[config.mk]
export PLATFORM = asap7
export DESIGN_NAME = uart_deframer
export DESIGN_NICKNAME = d
export VERILOG_FILES = /design/src/rtl/uart_deframer.sv
export SDC_FILE = /design/constraint.sdc
export NUM_CORES = 1
export LEC_CHECK = 0
export BUFFER_PORTS_ARGS = -buffer_cell BUFx2_ASAP7_75t_R
export CAP_MARGIN = 20
export CELL_PAD_IN_SITES_DETAIL_PLACEMENT = 1
export CELL_PAD_IN_SITES_GLOBAL_PLACEMENT = 2
export CORE_ASPECT_RATIO = 0.7
export CORE_UTILIZATION = 40
export CORNER = WC
export CTS_BUF_LIST = BUFx16f_ASAP7_75t_R
export DETAILED_ROUTE_END_ITERATION = 8
export GPL_TIMING_DRIVEN = 0
export PLACE_DENSITY_LB_ADDON = 0.1
export REMOVE_ABC_BUFFERS = 1
export SLEW_MARGIN = 20
export SYNTH_ARGS = -nofsm -noshare
export SYNTH_HDL_FRONTEND = slang
export SYNTH_SLANG_ARGS = --single-unit
export TNS_END_PERCENT = 50
[constraint.sdc]
# times in ps, capacitances in fF
create_clock -name clk -period 600 [get_ports clk]
set_input_delay 30 -clock clk [delete_from_list [all_inputs] [get_ports clk]]
set_output_delay 30 -clock clk [all_outputs]
set_load 5 [all_outputs]
[src/rtl/uart_deframer.sv]
// uart_deframer: parses SYNC/LEN/payload/CHK frames popped from the uart RX FIFO.
// The payload is buffered and released as a valid/ready byte stream only once the
// checksum has passed. Corrupt or partial frames never reach downstream.
// Optional feature: define UART_DEFRAMER_TIMEOUT_EN to drop a frame whose bytes
// stop arriving for TIMEOUT clk cycles.
module uart_deframer #(
  parameter int               DATA_   = 8,
  parameter int               MAXLEN  = 16,
  parameter logic [DATA_-1:0] SYNC    = 8'hA5,
  parameter int               TIMEOUT = 50000
) (
  input  logic                         clk,
  input  logic                         rst,
  input  logic                         rxavail,
  output logic                         re,
  input  logic [DATA_-1:0]             rxdata,
  output logic [DATA_-1:0]             dout,
  output logic                         valid,
  input  logic                         ready,
  output logic                         last,
  output logic [$clog2(MAXLEN+1)-1:0]  len,
  output logic                         ok,
  output logic                         err,
  output logic                         busy
);

  localparam int LW = $clog2(MAXLEN + 1);
  localparam int IW = (MAXLEN > 1) ? $clog2(MAXLEN) : 1;

  typedef enum logic [2:0] {S_SYNC, S_LEN, S_PAYLOAD, S_CHECK, S_EMIT} state_t;

  state_t           state, state_d;
  logic             pend;
  logic             cap;
  logic             tmo;
  logic             len_bad;
  logic             ok_d, err_d;
  logic [DATA_-1:0] b;
  logic [DATA_-1:0] sum, sum_nx;
  logic [LW-1:0]    cnt, idx;
  logic [DATA_-1:0] pbuf [MAXLEN];

  assign b       = rxdata;
  assign sum_nx  = sum + b;
  assign len_bad = (b == '0) || (32'(b) > 32'(MAXLEN));
  assign busy    = (state != S_SYNC);

  // One read in flight at most; the FIFO holds bytes while a frame is being emitted.
  assign re = !rst && rxavail && !pend && (state != S_EMIT);

`ifdef UART_DEFRAMER_TIMEOUT_EN
  localparam int TW = $clog2(TIMEOUT + 1);

  logic [TW-1:0] tcnt;
  logic          disc;
  logic          parsing;

  assign parsing = (state == S_LEN) || (state == S_PAYLOAD) || (state == S_CHECK);
  assign tmo     = parsing && !pend && (tcnt == TW'(TIMEOUT - 1));
  // A read launched in the same cycle as a timeout returns a byte that must be ignored.
  assign cap     = pend && !disc;

  // Inter-byte idle counter and the discard flag for a read racing the timeout.
  always_ff @(posedge clk) begin
    if (rst) begin
      tcnt <= '0;
      disc <= 1'b0;
    end else begin
      if (pend || !parsing || tmo) tcnt <= '0;
      else                         tcnt <= tcnt + TW'(1);
      if (tmo && re)  disc <= 1'b1;
      else if (pend)  disc <= 1'b0;
    end
  end
`else
  assign cap = pend;
  assign tmo = 1'b0;
`endif

  // State register.
  always_ff @(posedge clk) begin
    if (rst) state <= S_SYNC;
    else     state <= state_d;
  end

  // Next-state and ok/err pulse decisions, advanced by captured bytes.
  always_comb begin
    state_d = state;
    ok_d    = 1'b0;
    err_d   = 1'b0;
    case (state)
      S_SYNC:    if (cap && b == SYNC) state_d = S_LEN;
      S_LEN: begin
        if (cap) begin
          if (len_bad) begin
            err_d   = 1'b1;
            state_d = S_SYNC;
          end else begin
            state_d = S_PAYLOAD;
          end
        end
      end
      S_PAYLOAD: if (cap && (cnt + LW'(1)) == len) state_d = S_CHECK;
      S_CHECK: begin
        if (cap) begin
          if (sum_nx == '0) begin
            ok_d    = 1'b1;
            state_d = S_EMIT;
          end else begin
            err_d   = 1'b1;
            state_d = S_SYNC;
          end
        end
      end
      S_EMIT:    if (valid && ready && last) state_d = S_SYNC;
      default:   state_d = S_SYNC;
    endcase
    if (tmo) begin
      err_d   = 1'b1;
      state_d = S_SYNC;
    end
  end

  // Control and output registers: read tracking, pulses, length and the emit stream.
  always_ff @(posedge clk) begin
    if (rst) begin
      pend  <= 1'b0;
      ok    <= 1'b0;
      err   <= 1'b0;
      valid <= 1'b0;
      last  <= 1'b0;
      dout  <= '0;
      len   <= '0;
    end else begin
      pend <= re;
      ok   <= ok_d;
      err  <= err_d;
      if (state == S_LEN && cap && !len_bad) len <= LW'(b);
      if (state == S_EMIT) begin
        if (!valid) begin
          valid <= 1'b1;
          dout  <= pbuf[IW'(idx)];
          last  <= (idx + LW'(1)) == len;
        end else if (ready) begin
          if (last) begin
            valid <= 1'b0;
            last  <= 1'b0;
          end else begin
            dout <= pbuf[IW'(idx + LW'(1))];
            last <= (idx + LW'(2)) == len;
          end
        end
      end
    end
  end

  // Payload buffer, running checksum and byte counters.
  always_ff @(posedge clk) begin
    if (cap) begin
      case (state)
        S_SYNC: sum <= '0;
        S_LEN: begin
          sum <= b;
          cnt <= '0;
        end
        S_PAYLOAD: begin
          pbuf[IW'(cnt)] <= b;
          sum            <= sum_nx;
          cnt            <= cnt + LW'(1);
        end
        default: ;
      endcase
    end
    if (ok_d)                                        idx <= '0;
    else if (state == S_EMIT && valid && ready && !last) idx <= idx + LW'(1);
  end

endmodule

[asap7_excerpts/config.mk]
# From asap7/config.mk (excerpt)
# A value set with ?= is a default, which the design's own settings replace.
export DONT_USE_CELLS          = *x1p*_ASAP7* *xp*_ASAP7*
export DONT_USE_CELLS          += SDF* ICG*
export IO_PLACER_H             ?= M4
export IO_PLACER_V             ?= M5
export PLACE_DENSITY ?= 0.60
export MIN_ROUTING_LAYER       ?= M2
export MIN_CLK_ROUTING_LAYER   ?= M4
export MAX_ROUTING_LAYER       ?= M7
[asap7_excerpts/tech.lef]
# From asap7/lef/asap7_tech_1x_201209.lef (excerpt)
LAYER M2
  TYPE ROUTING ;
  DIRECTION HORIZONTAL ;
  WIDTH 0.018 ;
  PITCH 0.045 0.036 ;
END M2
LAYER M3
  TYPE ROUTING ;
  DIRECTION VERTICAL ;
  PITCH 0.036 ;
  WIDTH 0.018 ;
END M3
LAYER M4
  TYPE ROUTING ;
  DIRECTION HORIZONTAL ;
  PITCH 0.048 ;
  WIDTH 0.024 ;
END M4
LAYER M5
  TYPE ROUTING ;
  DIRECTION VERTICAL ;
  PITCH 0.048 ;
  WIDTH 0.024 ;
END M5
LAYER M6
  TYPE ROUTING ;
  DIRECTION HORIZONTAL ;
  PITCH 0.064 ;
  WIDTH 0.032 ;
END M6
LAYER M7
  TYPE ROUTING ;
  DIRECTION VERTICAL ;
  PITCH 0.064 ;
  WIDTH 0.032 ;
  TYPE ROUTING ;
  DIRECTION VERTICAL ;
END M7
# From asap7/lef/asap7sc7p5t_28_R_1x_220121a.lef (excerpt)
SITE asap7sc7p5t
  CLASS CORE ;
  SIZE 0.054 BY 0.270 ;
END asap7sc7p5t
[asap7_excerpts/setRC.tcl]
# From asap7/setRC.tcl (excerpt)
# kohm/um and fF/um, for estimates until the routed wires are extracted.
set_layer_rc -layer M2 -resistance 4.62311E-02 -capacitance 1.84542E-01
set_layer_rc -layer M3 -resistance 3.63251E-02 -capacitance 1.53955E-01
set_layer_rc -layer M4 -resistance 2.03083E-02 -capacitance 1.89434E-01
set_layer_rc -layer M5 -resistance 1.93005E-02 -capacitance 1.71593E-01
set_layer_rc -layer M6 -resistance 1.18619E-02 -capacitance 1.76146E-01
set_layer_rc -layer M7 -resistance 1.25311E-02 -capacitance 1.47030E-01
set_wire_rc -signal -resistance 3.23151E-02 -capacitance 1.73323E-01
set_wire_rc -clock -resistance 5.13971E-02 -capacitance 1.44549E-01
[asap7_excerpts/cells.lib]
/* An excerpt, not the whole library; the values are those that the flow read. Cells: for some kinds
   of gate, the type with the most total area after synthesis of the first run. It also covers part
   of the worst setup path after layout of the first run. Delay tables are given for some arcs of
   that path, cut to the rows and columns near its slews and loads. Of an arc's conditions, only
   those that set its delay on the path are kept. All files have the units and conditions of the
   first. Other cells, attributes and tables are omitted. */
/* asap7/lib/NLDM/asap7sc7p5t_AO_RVT_SS_nldm_211120.lib.gz */
library (asap7sc7p5t_AO_RVT_SS_nldm_211120) {
  delay_model : table_lookup;
  capacitive_load_unit (1,ff);
  leakage_power_unit : "1pW";
  time_unit : "1ps";
  voltage_unit : "1V";
  input_threshold_pct_fall : 50;
  input_threshold_pct_rise : 50;
  nom_temperature : 100;
  nom_voltage : 0.63;
  output_threshold_pct_fall : 50;
  output_threshold_pct_rise : 50;
  slew_lower_threshold_pct_fall : 10;
  slew_lower_threshold_pct_rise : 10;
  slew_upper_threshold_pct_fall : 90;
  slew_upper_threshold_pct_rise : 90;
  operating_conditions (PVT_0P63V_100C) {
    process : 1;
    temperature : 100;
    voltage : 0.63;
  }
  lu_table_template (delay_template_7x7_x1) {
    variable_1 : input_net_transition;
    variable_2 : total_output_net_capacitance;
  }
  cell (AO21x1_ASAP7_75t_R) {
    area : 0.08748;
    leakage_power () {
      value : 1595.57;
    }
    pin (Y) {
      direction : output;
      function : "(A1 * A2) + (B)";
    }
    pin (A1) {
      direction : input;
      capacitance : 0.514506;
    }
    pin (A2) {
      direction : input;
      capacitance : 0.528252;
    }
    pin (B) {
      direction : input;
      capacitance : 0.529141;
    }
  }
  cell (AO32x1_ASAP7_75t_R) {
    area : 0.11664;
    pin (Y) {
      direction : output;
      function : "(A1 * A2 * A3) + (B1 * B2)";
      timing () {
        related_pin : "A2";
        timing_sense : positive_unate;
        timing_type : combinational;
        when : "(A1 * A3 * B1 * !B2)";
        cell_fall (delay_template_7x7_x1) {
          index_1 ("10, 20, 40");
          index_2 ("0.72, 1.44");
          values ( \
            "43.2386, 48.4851", \
            "45.7238, 50.9727", \
            "50.6026, 55.8392" \
          );
        }
      }
    }
    pin (A1) {
      direction : input;
      capacitance : 0.466978;
    }
    pin (A2) {
      direction : input;
      capacitance : 0.382854;
    }
    pin (A3) {
      direction : input;
      capacitance : 0.431154;
    }
    pin (B1) {
      direction : input;
      capacitance : 0.415392;
    }
    pin (B2) {
      direction : input;
      capacitance : 0.373094;
    }
  }
}
/* asap7/lib/NLDM/asap7sc7p5t_INVBUF_RVT_SS_nldm_220122.lib.gz */
library (asap7sc7p5t_INVBUF_RVT_SS_nldm_211120) {
  lu_table_template (delay_template_7x7_x1) {
    variable_1 : input_net_transition;
    variable_2 : total_output_net_capacitance;
  }
  cell (BUFx12f_ASAP7_75t_R) {
    area : 0.26244;
    pin (Y) {
      direction : output;
      function : "A";
      timing () {
        related_pin : "A";
        timing_sense : positive_unate;
        timing_type : combinational;
        cell_fall (delay_template_7x7_x1) {
          index_1 ("80, 160");
          index_2 ("11.52, 23.04");
          values ( \
            "49.6192, 55.7432", \
            "63.2252, 69.7302" \
          );
        }
      }
    }
    pin (A) {
      direction : input;
      capacitance : 2.17579;
    }
  }
}
/* asap7/lib/NLDM/asap7sc7p5t_OA_RVT_SS_nldm_211120.lib.gz */
library (asap7sc7p5t_OA_RVT_SS_nldm_211120) {
  lu_table_template (delay_template_7x7_x1) {
    variable_1 : input_net_transition;
    variable_2 : total_output_net_capacitance;
  }
  cell (OA211x2_ASAP7_75t_R) {
    area : 0.11664;
    leakage_power () {
      value : 2244.72;
    }
    pin (Y) {
      direction : output;
      function : "(A1 * B * C) + (A2 * B * C)";
      timing () {
        related_pin : "B";
        timing_sense : positive_unate;
        timing_type : combinational;
        when : "(A1 * A2 * C)";
        cell_fall (delay_template_7x7_x1) {
          index_1 ("20, 40");
          index_2 ("1.44, 2.88, 5.76");
          values ( \
            "57.5715, 63.7942, 73.5612", \
            "64.5959, 70.8144, 80.6286" \
          );
        }
      }
    }
    pin (A1) {
      direction : input;
      capacitance : 0.452518;
    }
    pin (A2) {
      direction : input;
      capacitance : 0.481403;
    }
    pin (B) {
      direction : input;
      capacitance : 0.364942;
    }
    pin (C) {
      direction : input;
      capacitance : 0.375156;
    }
  }
}
/* asap7/lib/NLDM/asap7sc7p5t_SEQ_RVT_SS_nldm_220123.lib */
library (asap7sc7p5t_SEQ_RVT_SS_nldm_220123) {
  lu_table_template (delay_template_7x7) {
    variable_1 : input_net_transition;
    variable_2 : total_output_net_capacitance;
  }
  cell (DFFHQNx1_ASAP7_75t_R) {
    area : 0.2916;
    leakage_power () {
      value : 3148.24;
    }
    pin (QN) {
      direction : output;
      function : "IQN";
    }
    pin (CLK) {
      direction : input;
      capacitance : 0.446638;
    }
    pin (D) {
      direction : input;
      capacitance : 0.524726;
    }
    ff (IQN,IQNN) {
      clocked_on : "CLK";
      next_state : "!D";
    }
  }
  cell (DFFHQNx3_ASAP7_75t_R) {
    area : 0.32076;
    pin (QN) {
      direction : output;
      function : "IQN";
      timing () {
        related_pin : "CLK";
        timing_sense : non_unate;
        timing_type : rising_edge;
        cell_fall (delay_template_7x7) {
          index_1 ("5, 10, 20, 40");
          index_2 ("11.52, 23.04");
          values ( \
            "140.162, 167.208", \
            "142.097, 169.209", \
            "145.661, 172.727", \
            "152.595, 179.669" \
          );
        }
      }
    }
    pin (CLK) {
      direction : input;
      capacitance : 0.447474;
    }
    pin (D) {
      direction : input;
      capacitance : 0.52504;
    }
    ff (IQN,IQNN) {
      clocked_on : "CLK";
      next_state : "!D";
    }
  }
}
/* asap7/lib/NLDM/asap7sc7p5t_SIMPLE_RVT_SS_nldm_211120.lib.gz */
library (asap7sc7p5t_SIMPLE_RVT_SS_nldm_211120) {
  lu_table_template (delay_template_7x7_x1) {
    variable_1 : input_net_transition;
    variable_2 : total_output_net_capacitance;
  }
  cell (NAND2x1_ASAP7_75t_R) {
    area : 0.08748;
    leakage_power () {
      value : 1019.9;
    }
    pin (Y) {
      direction : output;
      function : "(!A) + (!B)";
    }
    pin (A) {
      direction : input;
      capacitance : 0.924899;
    }
    pin (B) {
      direction : input;
      capacitance : 0.924444;
    }
  }
  cell (NOR2x1_ASAP7_75t_R) {
    area : 0.08748;
    leakage_power () {
      value : 1352.53;
    }
    pin (Y) {
      direction : output;
      function : "(!A * !B)";
    }
    pin (A) {
      direction : input;
      capacitance : 0.940205;
    }
    pin (B) {
      direction : input;
      capacitance : 0.955654;
    }
  }
  cell (OR3x1_ASAP7_75t_R) {
    area : 0.08748;
    pin (Y) {
      direction : output;
      function : "(A) + (B) + (C)";
      timing () {
        related_pin : "A";
        timing_sense : positive_unate;
        timing_type : combinational;
        cell_fall (delay_template_7x7_x1) {
          index_1 ("80, 160");
          index_2 ("0.72, 1.44");
          values ( \
            "58.1873, 64.1409", \
            "71.2779, 77.2032" \
          );
        }
      }
    }
    pin (A) {
      direction : input;
      capacitance : 0.549179;
    }
    pin (B) {
      direction : input;
      capacitance : 0.510903;
    }
    pin (C) {
      direction : input;
      capacitance : 0.511424;
    }
  }
  cell (XNOR2x2_ASAP7_75t_R) {
    area : 0.16038;
    pin (Y) {
      direction : output;
      function : "(A * B) + (!A * !B)";
      timing () {
        related_pin : "B";
        timing_sense : positive_unate;
        timing_type : combinational;
        when : "A";
        cell_fall (delay_template_7x7_x1) {
          index_1 ("20, 40, 80");
          index_2 ("11.52, 23.04");
          values ( \
            "73.3971, 102.03", \
            "77.9874, 106.598", \
            "86.4431, 114.905" \
          );
        }
      }
    }
    pin (A) {
      direction : input;
      capacitance : 0.902191;
    }
    pin (B) {
      direction : input;
      capacitance : 0.858791;
    }
  }
}
### Yosys cells after proc, flatten, opt, wreduce, memory -nomap -nowiden

Memory sizes are Yosys's and may differ from the RTL's. A register that Yosys moved wholly into a read port is not among the register bits.
Index checks and enable logic that the tools add are counted.

* memories kept: 1
* flip-flop bits (word level): 39
* output and inout port bits: 19
* logic and storage cells: 93
* bits of input ports: 12
* RAM bits: 128

Memory list
* pbuf: depth 16, width 8, rd ports 2, clocked after Yosys merged registers in 1, wr ports 1, line 41 `logic [DATA_-1:0] pbuf [MAXLEN];`

* reduce and logical (&&, ||, !) cells: 28
* multiplexer cells: 32
* eq/ne operators: 16
* $add $sub $neg: 4
* $lt $le $gt $ge: 1

Operators by type and width (number)
* $mux W8: 3
* $pmux W8 S3: 1
* $mux W3: 6
* $logic_not A8 Y1: 2
* $mux W1: 16
* $eq A5 B5 Y1: 3
* $pmux W3 S5: 1
* $logic_and A1 B1 Y1: 12
* $ne A2 B2 Y1 const B: 6
* $add A5 B1 Y5 const B: 2
* $pmux W5 S2: 1
* $add A8 B8 Y8: 1
* $eq A8 B8 Y1 const B: 1
* $gt A8 B5 Y1 const B: 1
* $mux W4: 2
* $eq A3 B2 Y1 const B: 2
* $reduce_and A2 Y1: 3
* $reduce_bool A3 Y1: 2
* $add A5 B2 Y5 const B: 1
* $reduce_and A5 Y1: 1
* $logic_not A1 Y1: 4
* $eq A3 B1 Y1 const B: 1
* $eq A3 B3 Y1 const B: 1
* $logic_not A3 Y1: 1
* other kinds (7): 7

### Depth between registers and ports, before layout

Gate-level depths: netlist of the first run.

* depth in word-level cells: 6
* mapped depth: 12

### Worst setup path before layout of the first run

No wires, ideal clock.

* path kind: input -> register
* start: in rxdata[0]
* end: reg state[2]
* cell stages on the path: 12
* library setup time: 26.8 ps
* setup slack: 39.4 ps
* buffers on the path: 3
* arrival time: 533.8 ps
* required time: 573.2 ps
* cells stage by stage: BUFx2 -> BUFx2 -> NAND2x1 -> FAx1 -> MAJx2 -> MAJx2 -> MAJx2 -> MAJx2 -> XNOR2x2 -> AND4x1 -> OA211x2 -> BUFx6f

* longest elaborated chain between the ends: 5

RTL lines
* from (decl): line 16 `input logic [DATA_-1:0] rxdata,`
* $add A8 B8 Y8: line 44 `assign sum_nx = sum + b;`
* $logic_not A8 Y1: line 106 `if (sum_nx == '0) begin`
* $mux W3: line 106
* $mux W3: line 105 `if (cap) begin`
* $pmux W3 S5: line 91 `case (state)`
* to (signal assigned): line 83 `else state <= state_d;`
* to (decl): line 32 `state_t state, state_d;`

Several ways; a longest one is shown, not always the timed one. The select of a mux whose other input is x is not followed.
A chain may end at the register's enable or synchronous reset.

### Final worst setup path of the first run

* start: reg idx[1]
* end: reg dout[7]

* longest elaborated chain between the ends: 5

RTL lines
* from (decl): line 40 `logic [LW-1:0] cnt, idx;`
* from (signal assigned): line 175 `else if (state == S_EMIT && valid && ready && !last) idx <= idx + LW'(1);`
* $add A5 B1 Y5
* $mem_v2 Z16 W8
* $mux W8: line 145 `if (last) begin`
* $mux W8: line 144 `end else if (ready) begin`
* $mux W8: line 140 `if (!valid) begin`
* to (signal assigned): line 142 `dout <= pbuf[IW'(idx)];`
* to (signal assigned): line 149 `dout <= pbuf[IW'(idx + LW'(1))];`
* to (decl): line 17 `output logic [DATA_-1:0] dout,`

Every way passes these cells. The select of a mux whose other input is x is not followed.

### Use of the excerpt's cells after synthesis of the first run

Instances and area
* DFFHQNx1: number 171, total area 49.864 um2
* OA211x2: number 142, total area 16.563 um2
* NAND2x1: number 147, total area 12.860 um2
* AO21x1: number 135, total area 11.810 um2
* NOR2x1: number 129, total area 11.285 um2
* OR3x1: number 83, total area 7.261 um2
* XNOR2x2: number 22, total area 3.528 um2
* AO32x1: number 10, total area 1.166 um2
* other types (27): number 419, total area 33.636 um2
* total: number 1258, total area 147.972 um2

### Worst setup path after layout of the first run, arc by arc

Loads are pin plus wire capacitance. Wire resistance can move a delay away from a plain table lookup.

* path kind: register -> register
* launch clock arrival: 84.8 ps

Arcs
* DFFHQNx3: pins CLK->QN, edges rise->fall, wire delay to the input 0.0 ps, slew at the input 18.0 ps, fanout 10, load 11.93 fF, cell delay 145.4 ps, arrival at the output 230.2 ps
* BUFx12f: pins A->Y, edges fall->fall, wire delay to the input 0.7 ps, slew at the input 86.9 ps, fanout 20, load 19.50 fF, cell delay 51.1 ps, arrival at the output 282.1 ps
* OR3x1: pins C->Y, edges fall->fall, wire delay to the input 3.0 ps, slew at the input 33.9 ps, fanout 3, load 2.31 fF, cell delay 59.7 ps, arrival at the output 344.8 ps
* XNOR2x2: pins B->Y, edges fall->fall, wire delay to the input 0.1 ps, slew at the input 36.6 ps, fanout 17, load 19.01 fF, cell delay 93.5 ps, arrival at the output 438.4 ps
* OR3x1: pins A->Y, edges fall->fall, wire delay to the input 4.5 ps, slew at the input 113.4 ps, fanout 1, load 1.13 fF, cell delay 67.0 ps, arrival at the output 509.8 ps
* OA211x2: pins B->Y, edges fall->fall, wire delay to the input 0.2 ps, slew at the input 25.4 ps, fanout 1, load 0.75 fF, cell delay 56.5 ps, arrival at the output 566.5 ps
* OR3x1: pins B->Y, edges fall->fall, wire delay to the input 0.1 ps, slew at the input 20.9 ps, fanout 1, load 0.48 fF, cell delay 43.9 ps, arrival at the output 610.5 ps
* AO32x1: pins A2->Y, edges fall->fall, wire delay to the input 0.0 ps, slew at the input 19.8 ps, fanout 1, load 0.70 fF, cell delay 45.5 ps, arrival at the output 656.0 ps

* arrival time: 656.1 ps
* required time: 674.0 ps
* setup slack: 17.9 ps

==> results.md, run 1 <==
- I/O Buffers: 30
- Total die area: 452.1 um2
- Via count: roughly 11k
- N_diodes: 0
- Row cnt: a little under 60
- Critical path fanouts, max: 20
- Critical path's most frequent cell: OR3x1
- Share of the synthesized area in the top cell type: between 30% and 40%
- Final min period: 582.1 ps
- Final WL: ~4000 um
- CTS max path bufs: 2
- Synthesized area per cell: 0.1176 um2
- Post-synthesis async set-or-reset flop share: 0%
- R2R Setup Slk: around 18 ps
- Die width: roughly 25 um
- Gr usage total: between 10% and 20%
- Final period util: between 90% and 100%
- Most common cell after layout, fill and taps aside: DFFHQNx1
- Crit path buffers/inverters: 1
- Crit Path Category: register to register
- Pin count of the biggest net entering global routing: 30
- DR WL/cell: between 2 and 3 um
- # DRC: 0
- GPL Wtd Cong: between 0.5 and 0.6
- Setup ws final: approximately 18 ps
- Req. time, crit path: about 670 ps
- Vias in the first global route: ~9.6k
- Sequential area share after synthesis: 33.70%
- P_leak: 2551 nW
- Yosys Warn Count: 1
- Die height: 18.09 um
- #FFs+latches synth: 171
- Worst path cell trace: BUFx12f, OR3x1, XNOR2x2, OR3x1, OA211x2, OR3x1, AO32x1
- M4 routed WL: roughly 250 um
- Max Slew Vio Count: 0
- Area leader, netlist: DFFHQNx1
- Crit path largest cell delay: about 150 ps
- CP max stage cell: DFFHQNx3
- Yosys cell types: 35
- Clock Sinks: roughly 170
- CTS tree: built
- Area delta synth->final: 7.489%
- Worst Skew: 8.091 ps
- Hold Path Class: input pin to register
- Pre-antenna DRT Iters: 4
- Most frequent cells in the layout: DFFHQNx1, NAND2x1, OA211x2
- Syn Std Cell Area: around 150 um2
- Maxcap violations: 0
- Clock transition at path regs: around 20 ps
- Post-DP HPWL: 2683 um
- Clk Tree Root Cell: BUFx16f
- Power Density: around 3700 nW/um2
- Arr. time, crit path: 656 ps
- Initial Util: around two fifths
- # H-tree levels: 4
- CP top delay family: simple AND/OR/NAND/NOR gates
- Rel. slew slack: between 20 and 25%
- Synth top area cells: DFFHQNx1, OA211x2, NAND2x1, AO21x1, NOR2x1
- Crit start category: register
- Fmax: around 1700 MHz
- DRT M2 WL: between 1500 and 2000 um
- Setup tns final: 0 ps
- Core area: around 370 um2
- Dominant synthesized flop cell: DFFHQNx1
- Final #Nets: roughly 1.3k
- CTS Buf Count: 17
- Via/cell ratio: about 8.1
- Post-synthesis cell count: 1258
- Share of cells above drive strength 1: between 20 and 30%
- Worst-Skew Late Latency: between 80 and 90 ps
- Global-route wire length before repair: around 5800 um
- IO Pins: 31
- Worst VDD drop: ~2 mV
- M3 WL: between 1500 and 2000 um
- Fin. Hold Viols: 0
- Pre-CTS setup slack: -76.49 ps
- 1st-iter DRT viols: roughly 280
- Actual slew at the worst max-slew pin: around 240 ps
- Status: complete, no violations
- RSZ-0062 raised after global routing: false
- Grt ovf: 0
- Post-route ant nets: 0
- Fillers: ~2.3k
- Setup crit end kind: register
- # setup viols final: 0
## power breakdown
group	switching (mW)	internal, mW	leakage, nW
registers	0.00183	0.269	444
logic	0.0177	0.0142	1970
clock network	0.118	0.167	141
total	0.137	0.451	2550
## metrics by stage
stage	util, %	hold WS, ps	power [mW]	instances	instance area (um2)
2_1_floorplan	-	23.00	0.3030	1140	138.7
3_5_place_dp	40.95	65.65	0.3128	1315	149.7
6_report	43.51	22.02	0.5905	1372	159.1
4_1_cts	42.99	18.18	0.5927	1353	157.2
3_3_place_gp	39.48	63.72	0.3134	1288	144.3
5_1_grt	43.51	25.32	0.6037	1372	159.1
## per-layer routing
metal / up-vias / part of all wire [%] / GRT usage [%]
M7: - / 0 / 0
M6: 0 / 0 / 0
M5: 0 / 0.92 / 1.184
M4: 45 / 6.3 / 2.453
M3: 451 / 44 / 19.19
M2: 6358 / 49 / 29.18
M1: 4215 / - / -
## layout make-up
| class | count | area, um2 | area share, % |
|---|---|---|---|
| clock buffers | 18 | 5.774 | 3.630 |
| well taps | 118 | 3.441 | 2.163 |
| multi-input cells | 842 | 83.22 | 52.32 |
| flip-flops and latches | 171 | 49.95 | 31.41 |
| inverters | 127 | 6.036 | 3.795 |
| repair buffers | 81 | 9.535 | 5.995 |
| clock inverters | 14 | 0.9769 | 0.6142 |
| repair inverters | 1 | 0.1166 | 0.07333 |
## state kept, by name (all words and copies together), names as in the netlist, named ones only
register  count
pbuf        128
state         3
len           5
valid         1
sum           8
err           1
dout          8
last          1
cnt           5
cap           1
idx           5
ok            1
## synth_stat cells, types with 3 or more instances
master	count
AND2x2	23
AO32x1	10
OR3x1	83
AO221x1	5
OR2x2	6
AND4x1	8
XNOR2x2	22
BUFx2	92
OR4x1	6
NAND2x1	147
AOI211x1	4
OA211x2	142
AO21x1	135
MAJx2	6
DFFHQNx1	171
NOR2x1	129
OA21x2	21
BUFx3	21
OAI21x1	6
OR5x1	4
BUFx6f	5
INVx1	124
XNOR2x1	3
AOI21x1	6
AND3x1	59
XOR2x2	9
## worst paths after layout
path / end / cells past startpoint / startpoint
setup / recovery: dout[7]$_SDFFE_PP0P_ / 7 / idx[1]$_SDFFE_PP0P_
hold / removal: pbuf[13][4]$_DFFE_PP_ / 2 / rxdata[4]
setup reg to reg: dout[7]$_SDFFE_PP0P_ / 7 / idx[1]$_SDFFE_PP0P_
hold reg to reg: sum[5]$_SDFFCE_PN0P_ / 1 / sum[5]$_SDFFCE_PN0P_
## cells by family after synthesis
group	after synthesis	share of synthesized area (%)
simple gates	468	28.08
compound gates	333	23.78
buf+inv	245	10.06
flops	171	33.70
xor+xnor	34	3.715
fa+ha+maj	7	0.6700
## worst register-to-register path: stages (launching register included)
cell and delay [ps]:
DFFHQNx3 145, BUFx12f 52, OR3x1 63, XNOR2x2 94, OR3x1 71, OA211x2 57, OR3x1 44, AO32x1 46
## timing repair
item / in CTS / in global routing
setup buffers: 2 / 6
hold buffers: 4 / 0
endpoints found under the setup margin: 19 / 12
pin swaps: 2 / 3
gates resized for setup: 6 / 7
hold endpoints to repair: 2 / 0
cloned: 0 / 1
Note: power is estimated with default switching activity, not from simulation.
==> run 2: changes to the inputs <==
- SKIP_LAST_GASP: not set -> 1
- clock period: 600 -> 680 ps (I/O delays scaled with it)
==> run 2 against run 1 <==
Sequential power shrank 12%. Power decreased by 12%. Count of clock-buffer cells in the layout unchanged. Via count decreased by 0.98%. Utilization shrank 0.22 points. Sequential cell count did not move. Clock skew up 0.87 ps. Critical path depth increased by 4. Worst setup slack improved by 18 ps. Critical path type unchanged. Critical endpoint is now dout[6]$_SDFFE_PP0P_. Largest power group unchanged.
==> results.md, run 2 (same netlist as run 1, synthesis figures left out) <==
- Status: complete, no violations (unchanged)
- Post-DP HPWL: 2683 um (unchanged)
- Largest registers: pbuf: 128 flops, dout: 8 flops, sum: 8 flops (unchanged)
- Die width: 24.99 um (unchanged)
- # setup viols final: 0 (unchanged)
- Reg power frac: 46.0% (about the same)
- Arr. time, crit path: 719 ps (was 656 ps)
- Worst VDD drop: 1.796 mV (was 2.029 mV)
- Critical path fanouts, max: 29 (was 20)
- M4 routed WL: 253 um (was 254 um)
- Crit Path Category: register to register (unchanged)
- Req. time, crit path: 755 ps (was 674 ps)
- Worst-Skew Late Latency: 88 ps (was 87 ps)
- Worst Skew: 8.961 ps (was 8.091 ps)
- Crit start category: register (unchanged)
- Row cnt: 59 (unchanged)
- Fin. Hold Viols: 0 (unchanged)
- Pre-CTS setup slack: 3.512 ps (was -76.49 ps)
- Power Total: 0.5211 mW (was 0.5905 mW)
- Initial Util: 40.47% (unchanged)
- GPL Wtd Cong: 0.5835 (unchanged)
- Actual slew at the worst max-slew pin: 236.2 ps (was 240.9 ps)
- Switch share: 23.24% (was 23.25%)
- Maxcap violations: 0 (unchanged)
- CTS tree: built (unchanged)
- CTS Buf Count: 17 (unchanged)
- Clk Tree Root Cell: BUFx16f (unchanged)
- Setup ws final: 35.51 ps (was 17.90 ps)
- Max Slew Vio Count: 0 (unchanged)
- N_diodes: 0 (unchanged)
- 1st-iter DRT viols: 318 (was 279)
- Non-filler cells, final: 1364 (was 1372)
- Share of cells above drive strength 1: 27.85% (was 28.39%)
- Setup tns final: 0 ps (unchanged)
- Most frequent cells in the layout: DFFHQNx1, NAND2x1, OA211x2 (unchanged)
- Fillers: 2338 (was 2346)
- Most common cell after layout, fill and taps aside: DFFHQNx1 (unchanged)
- Cell count after placement: 1315 (unchanged)
- Final #Nets: 1246 (was 1254)
- Vias in the first global route: 9557 (was 9569)
- Biggest register: pbuf (unchanged)
- Pre-antenna DRT Iters: 4 (unchanged)
- Global-route wire length before repair: 5779 um (was 5784 um)
- Gr usage total: 10.62% (was 10.63%)
- Hold Path Class: input pin to register (unchanged)
- P_int: 0.3975 mW (was 0.4506 mW)
- Post-route ant nets: 0 (unchanged)
- Area delta synth->final: 6.947% (was 7.489%)
- Clock group share of total power: 48.3% (about the same)
- Psw: 0.1211 mW (was 0.1373 mW)
- CTS-repair resized insts: 0 (was 6)
- Final period util: 94.78% (was 97.02%)
- Core area: 365.6 um2 (unchanged)
- Die height: 18.09 um (unchanged)
- I/O Buffers: 30 (unchanged)
- M3 WL: 1724 um (was 1741 um)
- Setup crit end kind: register (unchanged)
- Via count: 10.96k (was 11.07k)
- IO Pins: 31 (unchanged)
- Logic pwr share: 5.7% (about the same)
- Grt ovf: 0 (unchanged)
- Clock transition at path regs: 19 ps (was 20 ps)
- Final WL: 3976 um (was 4001 um)
- Final min period: 644.5 ps (was 582.1 ps)
- # H-tree levels: 4 (unchanged)
- Rel. slew slack: 26.20% (was 24.71%)
- RSZ-0062 raised after global routing: false (unchanged)
- DRT M2 WL: 1960 um (was 1967 um)
- DR WL/cell: 2.915 um (was 2.916 um)
- Clock Sinks: 171 (unchanged)
- Total die area: 452.1 um2 (unchanged)
- Pin count of the biggest net entering global routing: 30 (unchanged)
- Hold Crit Depth: 3 (was 2)
- P_leak: 2544 nW (was 2551 nW)
- Via/cell ratio: 8.036 (was 8.068)
- # DRC: 0 (unchanged)
- CTS max path bufs: 2 (unchanged)
- Core Util, Final: 43.29% (was 43.51%)
- R2R depth: 11 (was 7)
- Power Density: 3293 nW/um2 (was 3713 nW/um2)
- Max FFs per register: 128 (unchanged)
- Fmax: 1552 MHz (was 1718 MHz)
==> run 2: cell count changes in the layout (fill, tap and decap cells not counted) <==
| cell | previous run | this run |
|---|---|---|
| BUFx12f | 7 | 8 |
| INVx6 | 2 | 1 |
| INVx2 | 8 | 7 |
| INVx4 | 0 | 1 |
| BUFx2 | 42 | 34 |
| INVx1 | 123 | 124 |
| CKINVDCx16 | 1 | 0 |
==> run 2: final timing paths <==
kind                                            from                    to  slack, ps
worst max register to register              register  dout[6]$_SDFFE_PP0P_         36
worst min-delay path                         rxavail        cap$_SDFF_PP0_          4
worst min register to register  sum[5]$_SDFFCE_PN0P_  sum[5]$_SDFFCE_PN0P_         90
worst max-delay path                        register  dout[6]$_SDFFE_PP0P_         36
==> run 2: metrics by stage <==
step,hold WS [ps],instance area (um2)
final,4.450,158.3
after global routing,2.368,158.3
after CTS,1.109,156.8
after detailed placement,69.65,149.7
after global placement,67.72,144.3
after floorplan,27.00,138.7
==> run 2: layer usage <==
| metal | share of wire [%] | global-route usage (%) |
|---|---|---|
| M7 | 0 | 0 |
| M6 | 0 | 0 |
| M5 | 0.93 | 1.184 |
| M4 | 6.4 | 2.453 |
| M3 | 43 | 19.14 |
| M2 | 49 | 29.19 |
==> run 2: final cells by class <==
cell class	count	area (um2)	share of cell area, %
clock inverter	14	0.9769	0.6173
multi-input combinational	842	83.22	52.59
timing repair buffer	74	9.215	5.823
inverter	127	5.672	3.584
clock buffer	18	5.774	3.648
tap	118	3.441	2.174
sequential	171	49.95	31.56
==> run 2: power by group through the flow <==
stage,clock (mW),sequential [mW],combinational (mW)
final,0.252,0.240,0.0297
after global routing,0.262,0.240,0.0312
after CTS,0.253,0.240,0.0299
after detailed placement,0,0.247,0.0295
after global placement,0,0.247,0.0295
after floorplan,0,0.247,0.0208
==> run 2: what timing repair did <==
item	in CTS	in global routing
setup buffers	1	0
endpoints found under the setup margin	6	0
hold endpoints to repair	2	0
hold buffers	3	0
==> run 2: critical path, stage by stage, from the launching register on <==
cell	delay, ps
DFFHQNx3	116
BUFx12f	43
BUFx12f	36
BUFx12f	39
INVx4	59
BUFx16f	60
NAND2x1	17
OA211x2	56
OR3x1	50
AND3x1	31
OR3x1	44
AO32x1	47
==> run 3: changes to the inputs <==
- CORE_ASPECT_RATIO: 0.7 -> not set
- HOLD_SLACK_MARGIN: not set -> 15.0
==> run 3 against run 2 <==
Register-to-register slack improved by 30 ps. Critical path depth is 1 lower. First-iteration DRC count fell by 9.4%. Worst setup slack better by 30 ps. Critical path type unchanged. Sequential cell count stayed put. Count of clock-buffer cells in the layout is the same. Largest power group unchanged. Combinational power hardly changed. Critical endpoint is now ok$_SDFF_PP0_. Non-clock buffer count is 1 lower. Die area decreased by 0.27%. Clock skew is 2.2 ps higher. Utilization increased by 0.53 points.
==> results.md, run 3 (same netlist as run 1, synthesis figures left out) <==
- Die width: 21.23 um (was 24.99 um)
- Final WL: 3890 um (was 3976 um)
- # DRC: 0 (unchanged)
- Gr usage total: 10.29% (was 10.62%)
- Arr. time, crit path: 676 ps (was 719 ps)
- Actual slew at the worst max-slew pin: 236.3 ps (was 236.2 ps)
- Most common cell after layout, fill and taps aside: DFFHQNx1 (unchanged)
- Maxcap violations: 0 (unchanged)
- Pin count of the biggest net entering global routing: 35 (was 30)
- Total die area: 450.8 um2 (was 452.1 um2)
- CTS tree: built (unchanged)
- Initial Util: 40.84% (was 40.47%)
- Power Density: 3234 nW/um2 (was 3293 nW/um2)
- Row cnt: 70 (was 59)
- Setup tns final: 0 ps (unchanged)
- Final min period: 614.3 ps (was 644.5 ps)
- Worst Skew: 11.16 ps (was 8.961 ps)
- Crit Path Category: register to register (unchanged)
- Clk Tree Root Cell: BUFx16f (unchanged)
- Fin. Hold Viols: 0 (unchanged)
- Largest registers: pbuf: 128 flops, dout: 8 flops, sum: 8 flops (unchanged)
- I/O Buffers: 30 (unchanged)
- Biggest register: pbuf (unchanged)
- IO Pins: 31 (unchanged)
- Final period util: 90.34% (was 94.78%)
- # H-tree levels: 4 (unchanged)
- Rel. slew slack: 26.16% (was 26.20%)
- CTS max path bufs: 2 (unchanged)
- Power Total: 0.5135 mW (was 0.5211 mW)
- Via count: 11.00k (was 10.96k)
- Final #Nets: 1245 (was 1246)
- Hold Path Class: input pin to register (unchanged)
- P_leak: 2546 nW (was 2544 nW)
- Share of cells above drive strength 1: 27.81% (was 27.85%)
- Critical path fanouts, max: 7 (was 29)
- N_diodes: 0 (unchanged)
- Crit start category: register (unchanged)
- Clock transition at path regs: 18 ps (was 19 ps)
- Pre-antenna DRT Iters: 4 (unchanged)
- CP startpoint: sum[0]$_SDFFCE_PN0P_
- Grt ovf: 0 (unchanged)
- Status: complete, no violations (unchanged)
- 1st-iter DRT viols: 288 (was 318)
- Setup crit end: ok$_SDFF_PP0_ (was dout[6]$_SDFFE_PP0P_)
- CTS-repair resized insts: 0 (unchanged)
- DR WL/cell: 2.811 um (was 2.915 um)
- Via/cell ratio: 7.949 (was 8.036)
- CTS Buf Count: 17 (unchanged)
- Global-route wire length before repair: 5654 um (was 5779 um)
- R2R Setup Slk: 66 ps (was 36 ps)
- Post-CTS Setup Bufs: 0 (was 1)
- Die height: 21.23 um (was 18.09 um)
- Post-route ant nets: 0 (unchanged)
- Fmax: 1628 MHz (was 1552 MHz)
- Vias in the first global route: 9705 (was 9557)
- GPL Wtd Cong: 0.5678 (was 0.5835)
- Clock Sinks: 171 (unchanged)
- RSZ-0062 raised after global routing: false (unchanged)
- Post-DP HPWL: 2666 um (was 2683 um)
- Max FFs per register: 128 (unchanged)
- # setup viols final: 0 (unchanged)
- Setup crit end kind: register (unchanged)
- Area delta synth->final: 7.292% (was 6.947%)
- Max Slew Vio Count: 0 (unchanged)
- Core area: 362.3 um2 (was 365.6 um2)
- Req. time, crit path: 742 ps (was 755 ps)
- Most frequent cells in the layout: DFFHQNx1, NAND2x1, OA211x2 (unchanged)
- Worst r2r dst: ok$_SDFF_PP0_ (was dout[6]$_SDFFE_PP0P_)
- Worst VDD drop: 1.987 mV (was 1.796 mV)
- R2R depth: 10 (was 11)
- Worst-Skew Late Latency: 89 ps (was 88 ps)
- Worst r2r src: sum[0]$_SDFFCE_PN0P_
## run 3: worst min-delay path by stage
stage,slack (ps),startpoint,end,cells past startpoint
finish,22,rxdata[4],pbuf[15][4]$_DFFE_PP_,2
floorplan,27,rst,state[0]$_SDFFE_PP0P_,1
detailed placement,69,rxavail,cap$_SDFF_PP0_,2
CTS,22,rxdata[4],pbuf[12][4]$_DFFE_PP_,2
global placement,68,rxavail,cap$_SDFF_PP0_,2
global route,20,rxdata[4],pbuf[12][4]$_DFFE_PP_,2
## run 3: final cells by class
| cell class | count | area [um2] |
|---|---|---|
| Fill cell | 2292 | 203.6 |
| Multi-Input combinational cell | 842 | 83.22 |
| Sequential cell | 171 | 49.97 |
| Timing Repair Buffer | 73 | 9.244 |
| Clock buffer | 18 | 5.774 |
| Inverter | 127 | 5.715 |
| Tap cell | 140 | 4.082 |
| Clock inverter | 13 | 0.7582 |
## run 3: what timing repair did
item / 4_1_cts / 5_1_grt
hold buffers: 4 / 0
endpoints found under the setup margin: 0 / 0
endpoints found under the hold margin: 4 / 0
## run 3: critical path: stages (launching register included)
cell	delay (ps)
DFFHQNx1	97
INVx1	31
NAND2x1	23
FAx1	59
MAJx2	53
MAJx2	44
XNOR2x2	58
OR4x1	55
NOR2x1	29
AND5x2	91
AND2x4	43
## run 3: routing by layer
metal	up-vias	GRT usage (%)	routed length, um
M7	-	0	0
M4	57	2.033	258
M1	4194	-	-
M2	6318	26.48	1779
M6	0	0	0
M3	433	19.65	1797
M5	0	1.884	54
## run 3: report_power, final
part / switching, mW / leakage [nW] / internal (mW)
Combinational: 0.0153 / 1960 / 0.0124
Clock: 0.0983 / 136 / 0.145
Sequential: 0.00168 / 445 / 0.238
## run 3: metrics by stage
step | cell area [um2] | utilization [%] | setup slack (ps) | instances | hold WS [ps]
finish | 158.8 | 43.82 | 65.69 | 1384 | 22.42
global route | 158.8 | 43.82 | 43.35 | 1384 | 19.50
CTS | 157.7 | 43.53 | 72.27 | 1376 | 21.81
detailed placement | 150.9 | 41.65 | 48.81 | 1341 | 68.90
global placement | 145.0 | 40.01 | -708.8 | 1310 | 68.40
floorplan | 138.7 | - | -489.1 | 1140 | 27.00
